## src/rtl/result_bcd_converter.sv

```systemverilog
// result_bcd_converter: iterative double-dabble converter from a signed 20-bit result to six BCD display digits
// Ports:
//   clk, rst_n              clock, asynchronous active-low reset
//   start                   request a conversion (sampled only while idle)
//   resultado               unsigned magnitude to convert
//   signo_resultado         sign of the magnitude, 1 = negative
//   busy                    high while a conversion is in progress
//   done                    one-cycle pulse when the outputs have been updated
//   dres0..dres5            BCD digits, dres0 = units, dres5 = hundred-thousands
//   signo_out               latched sign, never set for a zero result
//   lz_mask                 bit i set when digit i is a leading zero (bit 0 always clear)
//   overflow                latched, magnitude exceeded MAXVAL and digits are saturated to 9
module result_bcd_converter #(
   parameter int WIDTH  = 20,
   parameter int MAXVAL = 999999
) (
   input  logic             clk,
   input  logic             rst_n,
   input  logic             start,
   input  logic [WIDTH-1:0] resultado,
   input  logic             signo_resultado,
   output logic             busy,
   output logic             done,
   output logic [3:0]       dres0,
   output logic [3:0]       dres1,
   output logic [3:0]       dres2,
   output logic [3:0]       dres3,
   output logic [3:0]       dres4,
   output logic [3:0]       dres5,
   output logic             signo_out,
   output logic [5:0]       lz_mask,
   output logic             overflow
);
   localparam int CW = $clog2(WIDTH + 1);
   typedef enum logic [1:0] {IDLE, CONV, LOAD} state_t;
   state_t state, state_nx;
   logic [WIDTH-1:0] shift_q;
   logic [23:0] bcd_q, bcd_adj, load_bcd;
   logic [CW-1:0] cnt_q;
   logic sign_q, ovf_q;
   logic [5:0] lz_nx;
   always_ff @(posedge clk or negedge rst_n)
      if (!rst_n) state <= IDLE;
      else state <= state_nx;
   always_comb begin
      state_nx = IDLE;
      state_nx = state == IDLE ? (start ? CONV : IDLE) :
                 state == CONV ? (cnt_q == CW'(WIDTH - 1) ? LOAD : CONV) : IDLE;
   end
   assign busy = state != IDLE;
   // add-3 correction applied to every nibble before each shift
   for (genvar i = 0; i < 6; i++) begin : g_adj
      assign bcd_adj[4*i+:4] = bcd_q[4*i+:4] >= 4'd5 ? bcd_q[4*i+:4] + 4'd3 : bcd_q[4*i+:4];
   end
   assign load_bcd = ovf_q ? 24'h999999 : bcd_q;
   // a digit is blanked when it and every more significant digit are zero
   assign lz_nx[0] = 1'b0;
   for (genvar i = 1; i < 6; i++) begin : g_lz
      assign lz_nx[i] = ~|load_bcd[23:4*i];
   end
   always_ff @(posedge clk or negedge rst_n)
      if (!rst_n) begin
         shift_q   <= '0;
         bcd_q     <= '0;
         cnt_q     <= '0;
         sign_q    <= 1'b0;
         ovf_q     <= 1'b0;
         done      <= 1'b0;
         dres0     <= '0;
         dres1     <= '0;
         dres2     <= '0;
         dres3     <= '0;
         dres4     <= '0;
         dres5     <= '0;
         signo_out <= 1'b0;
         lz_mask   <= 6'b111110;
         overflow  <= 1'b0;
      end else begin
         done <= state == LOAD;
         if (state == IDLE && start) begin
            shift_q <= resultado;
            bcd_q   <= '0;
            cnt_q   <= '0;
            sign_q  <= signo_resultado;
            ovf_q   <= 32'(resultado) > 32'(MAXVAL);
         end else if (state == CONV) begin
            {bcd_q, shift_q} <= {bcd_adj[22:0], shift_q, 1'b0};
            cnt_q <= cnt_q + 1'b1;
         end else if (state == LOAD) begin
            dres0     <= load_bcd[3:0];
            dres1     <= load_bcd[7:4];
            dres2     <= load_bcd[11:8];
            dres3     <= load_bcd[15:12];
            dres4     <= load_bcd[19:16];
            dres5     <= load_bcd[23:20];
            overflow  <= ovf_q;
            lz_mask   <= lz_nx;
            signo_out <= sign_q & (|load_bcd);
         end
      end
endmodule

```

## config.mk

```make
export PLATFORM = ihp-sg13g2
export DESIGN_NAME = result_bcd_converter
export DESIGN_NICKNAME = d
export VERILOG_FILES = /design/src/rtl/result_bcd_converter.sv
export SDC_FILE = /design/constraint.sdc
export NUM_CORES = 1
export LEC_CHECK = 0
export ABC_CLOCK_PERIOD_IN_PS = 1100
export BUFFER_PORTS_ARGS = -buffer_cell sg13g2_buf_2
export CAP_MARGIN = 30
export CORE_MARGIN = 30
export CORE_UTILIZATION = 57
export DETAILED_ROUTE_END_ITERATION = 8
export PLACE_DENSITY = 0.83
export SKIP_CTS_REPAIR_TIMING = 1
export SYNTH_ARGS = -nofsm -noshare
export SYNTH_HDL_FRONTEND = slang
export SYNTH_SLANG_ARGS = --single-unit
```

## constraint.sdc

```tcl
create_clock -name clk -period 1.1 [get_ports clk]
set_input_delay 0.11 -clock clk [delete_from_list [all_inputs] [get_ports clk]]
set_output_delay 0.11 -clock clk [all_outputs]
set_load 0.005 [all_outputs]
```

---- Word-level counts from Yosys, hierarchy flattened ----
Cells that the tools add are included.
operators by class
  equality and inequality tests ........... 3
  add/subtract/negate cells ............... 7
  multiplexer cells ....................... 17
  bitwise operators ....................... 3
  order comparisons ....................... 7
  reduce and logical (&&, ||, !) cells .... 16
operator list
  cell                  count
  $mux 24               3
  $mux 20               2
  $ge 4x3->1 const B    6
  $reduce_or 24->1      1
  $add 4x2->4 const B   5
  $gt 20x20->1 const B  1
  $mux 4                5
  $reduce_or 20->1      1
  $reduce_or 16->1      1
  $reduce_or 12->1      1
  $mux 5                2
  $reduce_or 8->1       1
  $mux 2                3
  $add 5x1->5 const B   1
  $eq 5x5->1 const B    1
  $logic_not 1->1       5
  $reduce_bool 2->1     2
  $reduce_or 4->1       1
  $add 3x2->3 const B   1
  $mux 3                1
  $reduce_and 3->1      1
  $eq 2x1->1 const B    1
  $eq 2x2->1 const B    1
  $logic_not 2->1       1
  4 further kinds       5
storage, ports and cells
  logic and storage cells ................. 69
  output and inout port bits .............. 34
  register bits after elaboration ......... 85
  input bits .............................. 24

---- Logic depth before layout (Yosys ltp) ----
Gate-level depths: netlist of run 1.
  depth in word-level cells ............... 4
  gate-level depth with buffers ........... 6
  depth with buffers taken out ............ 5

---- Worst setup path before layout of run 1 ----
Ideal clock, no wire load.
  kind .................................... reg2reg
  start ................................... register ovf_q
  end ..................................... register signo_out
  data arrival time ....................... 0.824 ns
  clock period less this slack ............ 0.955 ns
  required time ........................... 0.969 ns
  setup time .............................. 0.131 ns
  slack ................................... 0.145 ns
  cell stages (with the launch flop) ...... 6
  buffers on the path ..................... 1
  cells stage by stage .................... dfrbpq_1 > buf_8 > nor4_2 > nand4_1 > nor4_2 > a22oi_1
on the way
  cells in the longest elaborated chain, start to end .. 3
RTL lines
  item                    line  source
  start, declared         40    logic sign_q, ovf_q;
  start signal, assigned  85    ovf_q <= 32'(resultado) > 32'(MAXVAL);
  $mux 24                 55    assign load_bcd = ovf_q ? 24'h999999 : bcd_q;
  $reduce_or 24->1        98    signo_out <= sign_q & (|load_bcd);
  $and 1x1->1             98
  end signal, assigned    98
  end, declared           30    output logic signo_out,
No other way between the ends.
A chain may end at the register's enable or synchronous reset.

---- Final worst setup path of run 1 ----
  start ................................... register bcd_q[14]
  end ..................................... register lz_mask[2]
on the way
  cells in the longest elaborated chain, start to end .. 3
RTL lines
  item                    line  source
  start, declared         38    logic [23:0] bcd_q, bcd_adj, load_bcd;
  start signal, assigned  87    {bcd_q, shift_q} <= {bcd_adj[22:0], shift_q, 1'b0};
  $mux 24                 55
  $reduce_or 16->1        59    assign lz_nx[i] = ~|load_bcd[23:4*i];
  $logic_not 1->1         59
  end signal, assigned    97    lz_mask <= lz_nx;
  end, declared           31    output logic [5:0] lz_mask,
No other way between the ends.

==> results of run 1 <==
==> worst max-delay path: cells and delay by family, from the launching register on <==
kind | cells | cell delay [ns]
buffers and inverters | 1 | 0.13
AO/OA/AOI/OAI | 2 | 0.16
AND/OR/NAND/NOR | 2 | 0.45
flip-flops | 1 | 0.18
==> report_power, final <==
part	total [W]	internal (W)	switching, W
sequential	0.00593	0.00549	0.000438
combinational	0.00270	0.00117	0.00152
clock	0.00193	0.00113	0.000800
==> registers in the layout (all words and copies together) (netlist names) <==
register,count
bcd_q,24
cnt_q,5
done,1
dres0,4
dres1,4
dres2,4
dres3,4
dres4,4
dres5,4
lz_mask,5
overflow,1
ovf_q,1
shift_q,20
sign_q,1
signo_out,1
state,2
==> cell usage after synthesis, drive strengths merged (6+ instances only) <==
cell type | n | share of area (%)
a21o | 9 | 1.6
buf | 27 | 3.2
a22oi | 25 | 3.8
o21ai | 69 | 8.7
inv | 26 | 2.0
nand2 | 66 | 6.7
and2 | 6 | 0.76
dfrbpq | 85 | 58
nand2b | 13 | 1.6
nor2 | 24 | 2.4
or2 | 7 | 0.88
nor3 | 15 | 1.9
nand3 | 14 | 1.8
a21oi | 13 | 1.6
==> per-stage QoR <==
step | cell area, sq um | setup slack (ns)
6_report | 8830 | 0.0627
2_1_floorplan | 7190 | 0.145
3_5_place_dp | 8020 | 0.0818
3_3_place_gp | 8020 | 0.0997
5_1_grt | 8830 | 0.00563
4_1_cts | 8470 | 0.0612
==> how the worst min path moves through the flow <==
| stage | from | to | slack (ns) |
|---|---|---|---|
| after floorplan | rst_n | bcd_q[0] | 0.21 |
| after global placement | dres1[1] | dres1[1] | 0.27 |
| after detailed placement | lz_mask[5] | lz_mask[5] | 0.28 |
| after CTS | resultado[0] | shift_q[0] | -0.06 |
| after global routing | rst_n | dres5[2] | 0.03 |
| final | rst_n | dres5[2] | 0.05 |
==> area by class of cell <==
class	count	area (sq um)
fillers	531	3430
clock buffers	17	392
clock inverters	11	59.9
tie cells	1	7.26
flip-flops and latches	85	4160
repair buffers	144	1410
multi-input cells	288	2650
inverters	26	142
==> per-layer routing <==
metal | wire length [um] | share of wire [%]
Metal2 | 7360 | 51
Metal3 | 6510 | 45
Metal4 | 561 | 3.9
Metal5 | 0 | 0
==> cells by family after synthesis <==
| logic type | count (synthesis) | synth area share [%] |
|---|---|---|
| compound gates | 116 | 15.7 |
| xor+xnor | 7 | 1.41 |
| buf+inv | 53 | 5.20 |
| flops | 85 | 57.9 |
| mux | 2 | 0.505 |
| other cells | 1 | 0.101 |
| simple gates | 163 | 19.2 |
==> cells in the final DEF, fill, tap and decap left out <==
cell | netlist | routed
sg13g2_nor3_1 | 15 | 15
sg13g2_mux2_1 | 2 | 2
sg13g2_buf_8 | 1 | 17
sg13g2_dlygate4sd3_1 | 0 | 21
sg13g2_nand3_1 | 14 | 14
sg13g2_and2_1 | 6 | 6
sg13g2_buf_4 | 0 | 5
sg13g2_a22oi_1 | 25 | 25
sg13g2_nand4_1 | 4 | 4
sg13g2_nand3b_1 | 2 | 2
sg13g2_tielo | 1 | 1
sg13g2_nor2b_1 | 5 | 5
sg13g2_nor4_1 | 2 | 2
sg13g2_xnor2_1 | 3 | 3
sg13g2_nor4_2 | 3 | 3
sg13g2_a21o_1 | 9 | 9
sg13g2_buf_2 | 11 | 71
sg13g2_buf_1 | 15 | 47
sg13g2_and3_1 | 2 | 2
sg13g2_nor2_2 | 0 | 1
sg13g2_inv_1 | 26 | 37
sg13g2_a21oi_1 | 13 | 13
sg13g2_o21ai_1 | 69 | 69
sg13g2_nand2_1 | 66 | 66
sg13g2_nor2_1 | 24 | 23
sg13g2_xor2_1 | 4 | 4
sg13g2_or2_1 | 7 | 7
sg13g2_nand2b_1 | 13 | 13
sg13g2_dfrbpq_1 | 85 | 85
==> out/results.tsv, run 1 <==
stage	metric	value	unit
outcome	outcome	finished, violations left	
outcome	violations	fanout limit	
placed_design	io_buffer_count	56	
layout	finalNonFillerCells	572	
sta	worstMarginPinSlew	0.231	ns
sta	finalHoldWorstSlack	0.0469	ns
cts	clock_sink_count	85	
global_routing	first_global_vias	3428	
floorplan	area_of_the_die	29700	sq um
worst_setup_path	cp_data_arrival_time	1.26	ns
sta	rsz0062_at_grt	false	
floorplan	taps	0	
sta	finalCritPeriodShare	94.3	%
sta	setup_viol	0	
layout	n_antenna_cell	0	
cts	tritoncts	done	
global_routing	grt_overflow_total	0	
cts	cts-buffers-inserted	17	
layout	final_util	72.0	%
floorplan	floorplan.core_area	12300	sq um
synth	synth.cell_area	7190	sq um
sta	slew_headroom	90.8	%
global_routing	use_metal3	10.6	%
worst_setup_path	critPathKind	reg -> reg	
worst_setup_path	critical_path.startpoint_type	flip-flop	
synth	synthCells	427	
cts	clk_path_buf_depth	2	
sta	maxSlewViolCount	0	
placed_design	place_inst	523	
placed_design	dpl.hpwl	10800	um
job	timing.max_cap.violations	0	
placed_design	gp_congestion	0.530	
power	p_leak	279	nW
worst_setup_path	timing.critical_path.slowest_cell_delay	0.25	ns
sta	finalSetupTns	0	ns
floorplan	floorplan.io_pins	58	
global_routing	grt_pass1_wl	22000	um
worst_setup_path	critical_path.endpoint	lz_mask[2]	
synth	yosysSeqAreaShare	57.9	%
global_routing	busiest_layer	Metal2	
global_routing	globalRoutemetal2Util	15.9	%
sta	fanout_violations	1	
global_routing	grt_start_max_net_pins	17	
global_routing	grt_util_metal4	0.169	%
worst_setup_path	rr_startpoint	bcd_q[14]	
cts	cts-htree-levels	4	
drt	avgViaCountPerCell	6.10	
power	finalPower	0.0106	W
power	ratio_of_total_power_to_cell_area	1200	nW/um^2
sta	fin_worst_skew	0.00602	ns
sta	final-hold-violation-count	0	
drt	totalWireLength	14400	um
worst_setup_path	timing.critical_path.fanout_max	2	
floorplan	initial_utilization	58.7	%
worst_setup_path	rr_worst_depth	5	
synth	post_synth_num_cell_types	26	
worst_setup_path	setup.worst_path.end_class	flip-flop	
drt	detailedRoute.firstPassIterationCount	4	
drt	initialDrtViolationCount	262	
layout	drive_gt1_share	17.0	%
worst_setup_path	path_cells	nor4_1, nand4_1, buf_1, o21ai_1, o21ai_1	
worst_setup_path	required	1.32	ns
power	power.ir.vdd_worst	0.0139	V
sta	final_period_minus_worst_setup_slack	1.04	ns
worst_hold_path	min-delay-path-class	in -> async	
worst_setup_path	reg2reg_to	lz_mask[2]	
drt	drc	0	
synth	synth.ff_latch_count	85	
cts	clk_transition_reported_paths	0.03	ns
layout	layout.nets	587	
cts	clock_latency	0.34	ns
cts	clk_root_buffer_cell	sg13g2_buf_4	
worst_setup_path	critPathSlowestCell	sg13g2_nand4_1	
sta	max_freq	964	MHz
drt	routed_wire_length_per_instance	25.2	um
floorplan	fp.dieH	172	um
floorplan	rows	29	
layout	layout-area-overhead-vs-synth	22.7	%
worst_setup_path	setup.reg_to_reg.worst_slack	0.06	ns
synth	synth-main-ff-cell	sg13g2_dfrbpq_1	
drt	dr_total_vias	3489	
synth	synth-warning-count	1	
floorplan	die_w	172	um
global_routing	grt_antenna_before_repair	0	
worst_setup_path	worst_setup_path_startpoint	bcd_q[14]	
worst_setup_path	path_common_cell	sg13g2_o21ai_1	
drt	ant_nets	0	
synth	syn_nets	451	
global_routing	track_usage	6.52	%
synth	syn_area_per_cell	16.8	sq um
Power figures use the tool's default switching activity.
==> run 2: changes to the inputs <==
Settings changed: CELL_PAD_IN_SITES_DETAIL_PLACEMENT set to 1, CELL_PAD_IN_SITES_GLOBAL_PLACEMENT set to 2, CORE_MARGIN 30 to 24, CORE_UTILIZATION 57 to 38, PLACE_DENSITY 0.83 to 0.82, SLEW_MARGIN set to 20.
==> run 2 against run 1 <==
The flow still finishes with violations (fanout limit). Setup slack improved by 0.0074 ns. Die area up 16%. Clock skew grew 0.0021 ns. Wire length rose by 7.2%. Largest cell class unchanged. Power rose by 0.94%. Register-to-register slack barely moved. Worst hold slack got worse by 0.010 ns. Critical path depth is the same. Global-route usage decreased by 0.36 points.
==> out/results.tsv, run 2 (synthesis results as in run 1) <==
stage	metric	value	unit
global_routing	track_usage	6.15	%
drt	dr_total_vias	3424	
sta	finalHoldWorstSlack	0.0367	ns
worst_setup_path	setup.worst_path.end_class	flip-flop	
global_routing	grt_overflow_total	0	
cts	clk_transition_reported_paths	0.04	ns
layout	n_antenna_cell	0	
worst_setup_path	critPathKind	reg -> reg	
drt	ant_nets	0	
sta	setup_viol	0	
job	timing.max_cap.violations	0	
cts	clk_root_buffer_cell	sg13g2_buf_4	
cts	clock_latency	0.34	ns
floorplan	rows	35	
layout	layout-area-overhead-vs-synth	23.8	%
sta	finalCritPeriodShare	93.6	%
cts	cts-htree-levels	4	
worst_setup_path	required	1.32	ns
sta	maxSlewViolCount	0	
drt	initialDrtViolationCount	123	
global_routing	grt_antenna_before_repair	0	
outcome	violations	fanout limit	
sta	final-hold-violation-count	0	
floorplan	fp.dieH	186	um
cts	cts-buffers-inserted	17	
placed_design	placed_cell_area	8070	sq um
drt	avgViaCountPerCell	5.92	
floorplan	floorplan.io_pins	58	
outcome	outcome	finished, violations left	
drt	routed_wire_length_per_instance	26.8	um
power	p_leak	579	nW
sta	final_critical_path_setup_slack	0.0701	ns
worst_setup_path	critPathSlowestCell	sg13g2_dfrbpq_1	
drt	drc	0	
layout	top_register	bcd_q	
layout	final_cell_area	8910	sq um
cts	clk_path_buf_depth	2	
drt	totalWireLength	15500	um
layout	seq_area	4160	sq um
layout	final_common_cell	sg13g2_dfrbpq_1	
cts	tritoncts	done	
sta	max_freq	971	MHz
sta	rsz0062_at_grt	true	
sta	slew_headroom	91.6	%
layout	reg.largest.list	bcd_q (24), shift_q (20)	
floorplan	taps	0	
power	ratio_of_total_power_to_cell_area	1200	nW/um^2
placed_design	dpl.hpwl	12000	um
placed_design	io_buffer_count	56	
placed_design	gp_congestion	0.477	
worst_setup_path	critical_path.startpoint_type	flip-flop	
sta	final_period_minus_worst_setup_slack	1.03	ns
worst_setup_path	path_common_cell	sg13g2_buf_1	
sta	fanout_violations	1	
drt	detailedRoute.firstPassIterationCount	6	
worst_setup_path	path_cells	nor2b_2, buf_1, buf_1, a22oi_1, nand2_1	
global_routing	grt_start_max_net_pins	17	
global_routing	grt_pass1_wl	24100	um
global_routing	first_global_vias	3704	
layout	layout.nets	593	
cts	clock_sink_count	85	
layout	largest_register_ffs	24	
worst_setup_path	cp_data_arrival_time	1.25	ns
worst_setup_path	timing.critical_path.fanout_max	8	
sta	worstMarginPinSlew	0.211	ns
floorplan	initial_utilization	39.6	%
layout	multi_input_area	2670	sq um
floorplan	floorplan.core_area	18200	sq um
power	power.ir.vdd_worst	0.0115	V
layout	most-common-layout-cells	sg13g2_dfrbpq_1 (85), sg13g2_buf_2 (78), sg13g2_o21ai_1 (69)	
layout	nFillCells	1238	
floorplan	area_of_the_die	34400	sq um
floorplan	die_w	186	um
layout	drive_gt1_share	18.7	%
worst_setup_path	timing.critical_path.slowest_cell_delay	0.24	ns
placed_design	dp_slack	0.00190	ns
sta	fin_worst_skew	0.00808	ns
worst_hold_path	min-delay-path-class	in -> async	
-- run 2: changes by cell type in the layout (fill, tap and decap cells not counted), sizes merged --
cell	previous run	this run
buf	140	146
-- run 2: where the power goes --
| group | internal (W) | switching, W |
|---|---|---|
| registers | 0.00549 | 0.000445 |
| logic | 0.00119 | 0.00157 |
| clock network | 0.00113 | 0.000830 |
-- run 2: final cells by class --
cell class / instances / area share, %
inverters: 26 / 1.59
clock inverters: 11 / 0.672
multi-input cells: 288 / 29.9
flip-flops and latches: 85 / 46.8
tie cells: 1 / 0.0815
clock buffers: 17 / 4.40
repair buffers: 150 / 16.6
-- run 2: critical path: cells and delay by family, from the launching register on --
| family | cells | cell delay (ns) |
|---|---|---|
| simple gates | 2 | 0.22 |
| compound gates | 1 | 0.11 |
| flops | 1 | 0.24 |
| buf+inv | 2 | 0.34 |
-- run 2: path summary, 6_finish.rpt --
kind / startpoint / to / slack, ns / depth (start not counted)
min reg2reg: dres1[1] / dres1[1] / 0.28 / 2
max reg2reg: state[0] / shift_q[13] / 0.07 / 5
min in group clk: start / ovf_q / 0.10 / 4
max in group asynchronous: rst_n / shift_q[9] / 0.64 / 3
min: rst_n / cnt_q[4] / 0.04 / 1
max: state[0] / shift_q[13] / 0.07 / 5
-- run 2: stage by stage --
stage	power (W)	TNS [ns]	utilization (%)	instances
3_3_place_gp	0.00853	0	44.4	528
6_report	0.0107	0	49.0	578
4_1_cts	0.0107	-0.0416	46.9	556
2_1_floorplan	0.00761	0	-	427
5_1_grt	0.0113	-0.0127	49.0	578
3_5_place_dp	0.00868	0	44.4	528
-- run 2: per-layer routing --
layer / vias up / track usage, % / wire [um]
Metal4: 0 / 0.0393 / 174
Metal2: 1578 / 14.8 / 8080
Metal1: 1816 / - / -
Metal5: - / 0 / 0
Metal3: 30 / 10.3 / 7230
==> run 3: changes to the inputs <==
Settings changed: CORE_MARGIN 24 to not set, SLEW_MARGIN 20 to 40.
==> run 3 against run 2 <==
The flow still finishes with violations (fanout limit). Power decreased by 0.19%. Maximum frequency increased by 2.0%. Critical path type unchanged. Core utilization decreased by 1.4 points. Critical endpoint is now signo_out. Largest power group unchanged.
==> out/results.tsv, run 3 (synthesis results as in run 1) <==
stage	metric	value	unit
cts	clk_transition_reported_paths	0.04	ns
global_routing	grt_antenna_before_repair	0	
placed_design	gp_congestion	0.490	
layout	final_common_cell	sg13g2_dfrbpq_1	
placed_design	dp_slack	0.00281	ns
sta	slew_headroom	90.5	%
job	timing.max_cap.violations	0	
sta	worstMarginPinSlew	0.239	ns
sta	final_period_minus_worst_setup_slack	1.01	ns
floorplan	taps	0	
layout	finalNonFillerCells	581	
worst_setup_path	required	1.31	ns
cts	clk_path_buf_depth	2	
drt	drc	0	
cts	clock_sink_count	85	
worst_hold_path	min-delay-path-class	in -> async	
worst_setup_path	cp_data_arrival_time	1.22	ns
sta	final_critical_path_setup_slack	0.0902	ns
layout	reg.largest.list	bcd_q (24), shift_q (20)	
power	p_leak	617	nW
layout	most-common-layout-cells	sg13g2_dfrbpq_1 (85), sg13g2_buf_2 (73), sg13g2_o21ai_1 (69)	
cts	clk_root_buffer_cell	sg13g2_buf_4	
cts	cts-htree-levels	4	
drt	routed_wire_length_per_instance	25.5	um
floorplan	initial_utilization	38.5	%
drt	ant_nets	0	
layout	top_register	bcd_q	
sta	setup_viol	0	
worst_setup_path	timing.critical_path.max_delay_family	simple AND/OR/NAND/NOR gates	
drt	avgViaCountPerCell	6.03	
worst_setup_path	critPathSlowestCell	sg13g2_dfrbpq_1	
floorplan	rows	36	
layout	n_antenna_cell	0	
cts	clock_latency	0.34	ns
power	ratio_of_total_power_to_cell_area	1200	nW/um^2
drt	metal2Wirelength	7840	um
floorplan	floorplan.io_pins	58	
layout	drive_gt1_share	17.0	%
placed_design	io_buffer_count	56	
cts	tritoncts	done	
cts	cts-buffers-inserted	17	
placed_design	place_inst	532	
global_routing	first_global_vias	3771	
sta	max_freq	990	MHz
sta	fanout_violations	1	
worst_setup_path	path_buf_inv	1	
global_routing	grt_start_max_net_pins	17	
floorplan	floorplan.core_area	18700	sq um
floorplan	fp.dieH	173	um
outcome	outcome	finished, violations left	
drt	dr_total_vias	3504	
sta	finalCritPeriodShare	91.8	%
worst_setup_path	setup.worst_path.end_class	flip-flop	
sta	finalSetupTns	0	ns
worst_setup_path	critical_path.startpoint_type	flip-flop	
sta	rsz0062_at_grt	true	
sta	maxSlewViolCount	0	
layout	layout-area-overhead-vs-synth	23.7	%
global_routing	grt_overflow_total	0	
floorplan	area_of_the_die	29800	sq um
worst_setup_path	path_common_cell	sg13g2_nor4_2	
worst_setup_path	critPathKind	reg -> reg	
placed_design	dpl.hpwl	11600	um
drt	detailroute.wirelength.metal3	6840	um
layout	largest_register_ffs	24	
worst_setup_path	path_cells	nor4_2, nand4_1, buf_4, nor4_2, a22oi_1	
drt	initialDrtViolationCount	186	
worst_setup_path	timing.critical_path.slowest_cell_delay	0.19	ns
drt	detailedRoute.firstPassIterationCount	4	
sta	final-hold-violation-count	0	
power	power.ir.vdd_worst	0.0132	V
global_routing	grt_pass1_wl	23700	um
global_routing	track_usage	7.05	%
floorplan	die_w	173	um
drt	metal4_length	126	um
drt	totalWireLength	14800	um
layout	layout.nets	596	
outcome	violations	fanout limit	
worst_setup_path	timing.critical_path.fanout_max	3	
sta	fin_worst_skew	0.00409	ns
[run 3: area by class of cell]
cell class	count	area, sq um
multi-input cells	288	2670
repair buffers	153	1460
inverters	26	142
tie cells	1	7.26
clock inverters	11	59.9
flip-flops and latches	85	4160
clock buffers	17	392
fillers	1248	9790
[run 3: routing by layer]
layer,up-vias,track usage (%),part of all wire [%]
Metal5,-,0,0
Metal2,1651,16.9,53
Metal1,1826,-,-
Metal3,27,11.8,46
Metal4,0,0,0.85
[run 3: stage by stage]
stage / power [W] / cell area [sq um] / hold slack, ns / utilization [%]
detailed placement: 0.00868 / 8080 / 0.278 / 43.2
global route: 0.0113 / 8900 / 0.0201 / 47.6
CTS: 0.0106 / 8530 / -0.0576 / 45.7
finish: 0.0106 / 8900 / 0.0249 / 47.6
floorplan: 0.00761 / 7190 / 0.207 / -
global placement: 0.00855 / 8080 / 0.272 / 43.2
[run 3: worst register-to-register path, delay by kind of cell, from the launching register on]
kind | cells | stage delay, ns
AND/OR/NAND/NOR | 3 | 0.50
flip-flops | 1 | 0.19
buffers and inverters | 1 | 0.12
AO/OA/AOI/OAI | 1 | 0.08
[run 3: path summary, 6_finish.rpt]
kind | cells after the start | slack, ns | start | end
max | 5 | 0.09 | bcd_q[15] | signo_out
min | 1 | 0.02 | rst_n | shift_q[0]
max reg2reg | 5 | 0.09 | bcd_q[15] | signo_out
min reg2reg | 2 | 0.29 | dres0[3] | dres0[3]
max in group asynchronous | 3 | 0.64 | rst_n | dres2[1]
min in group clk | 3 | 0.04 | start | bcd_q[3]
[run 3: report_power, final]
part	switching, W	internal, W
logic	0.00159	0.00118
clock network	0.000804	0.00113
registers	0.000437	0.00549
total	0.00284	0.00780
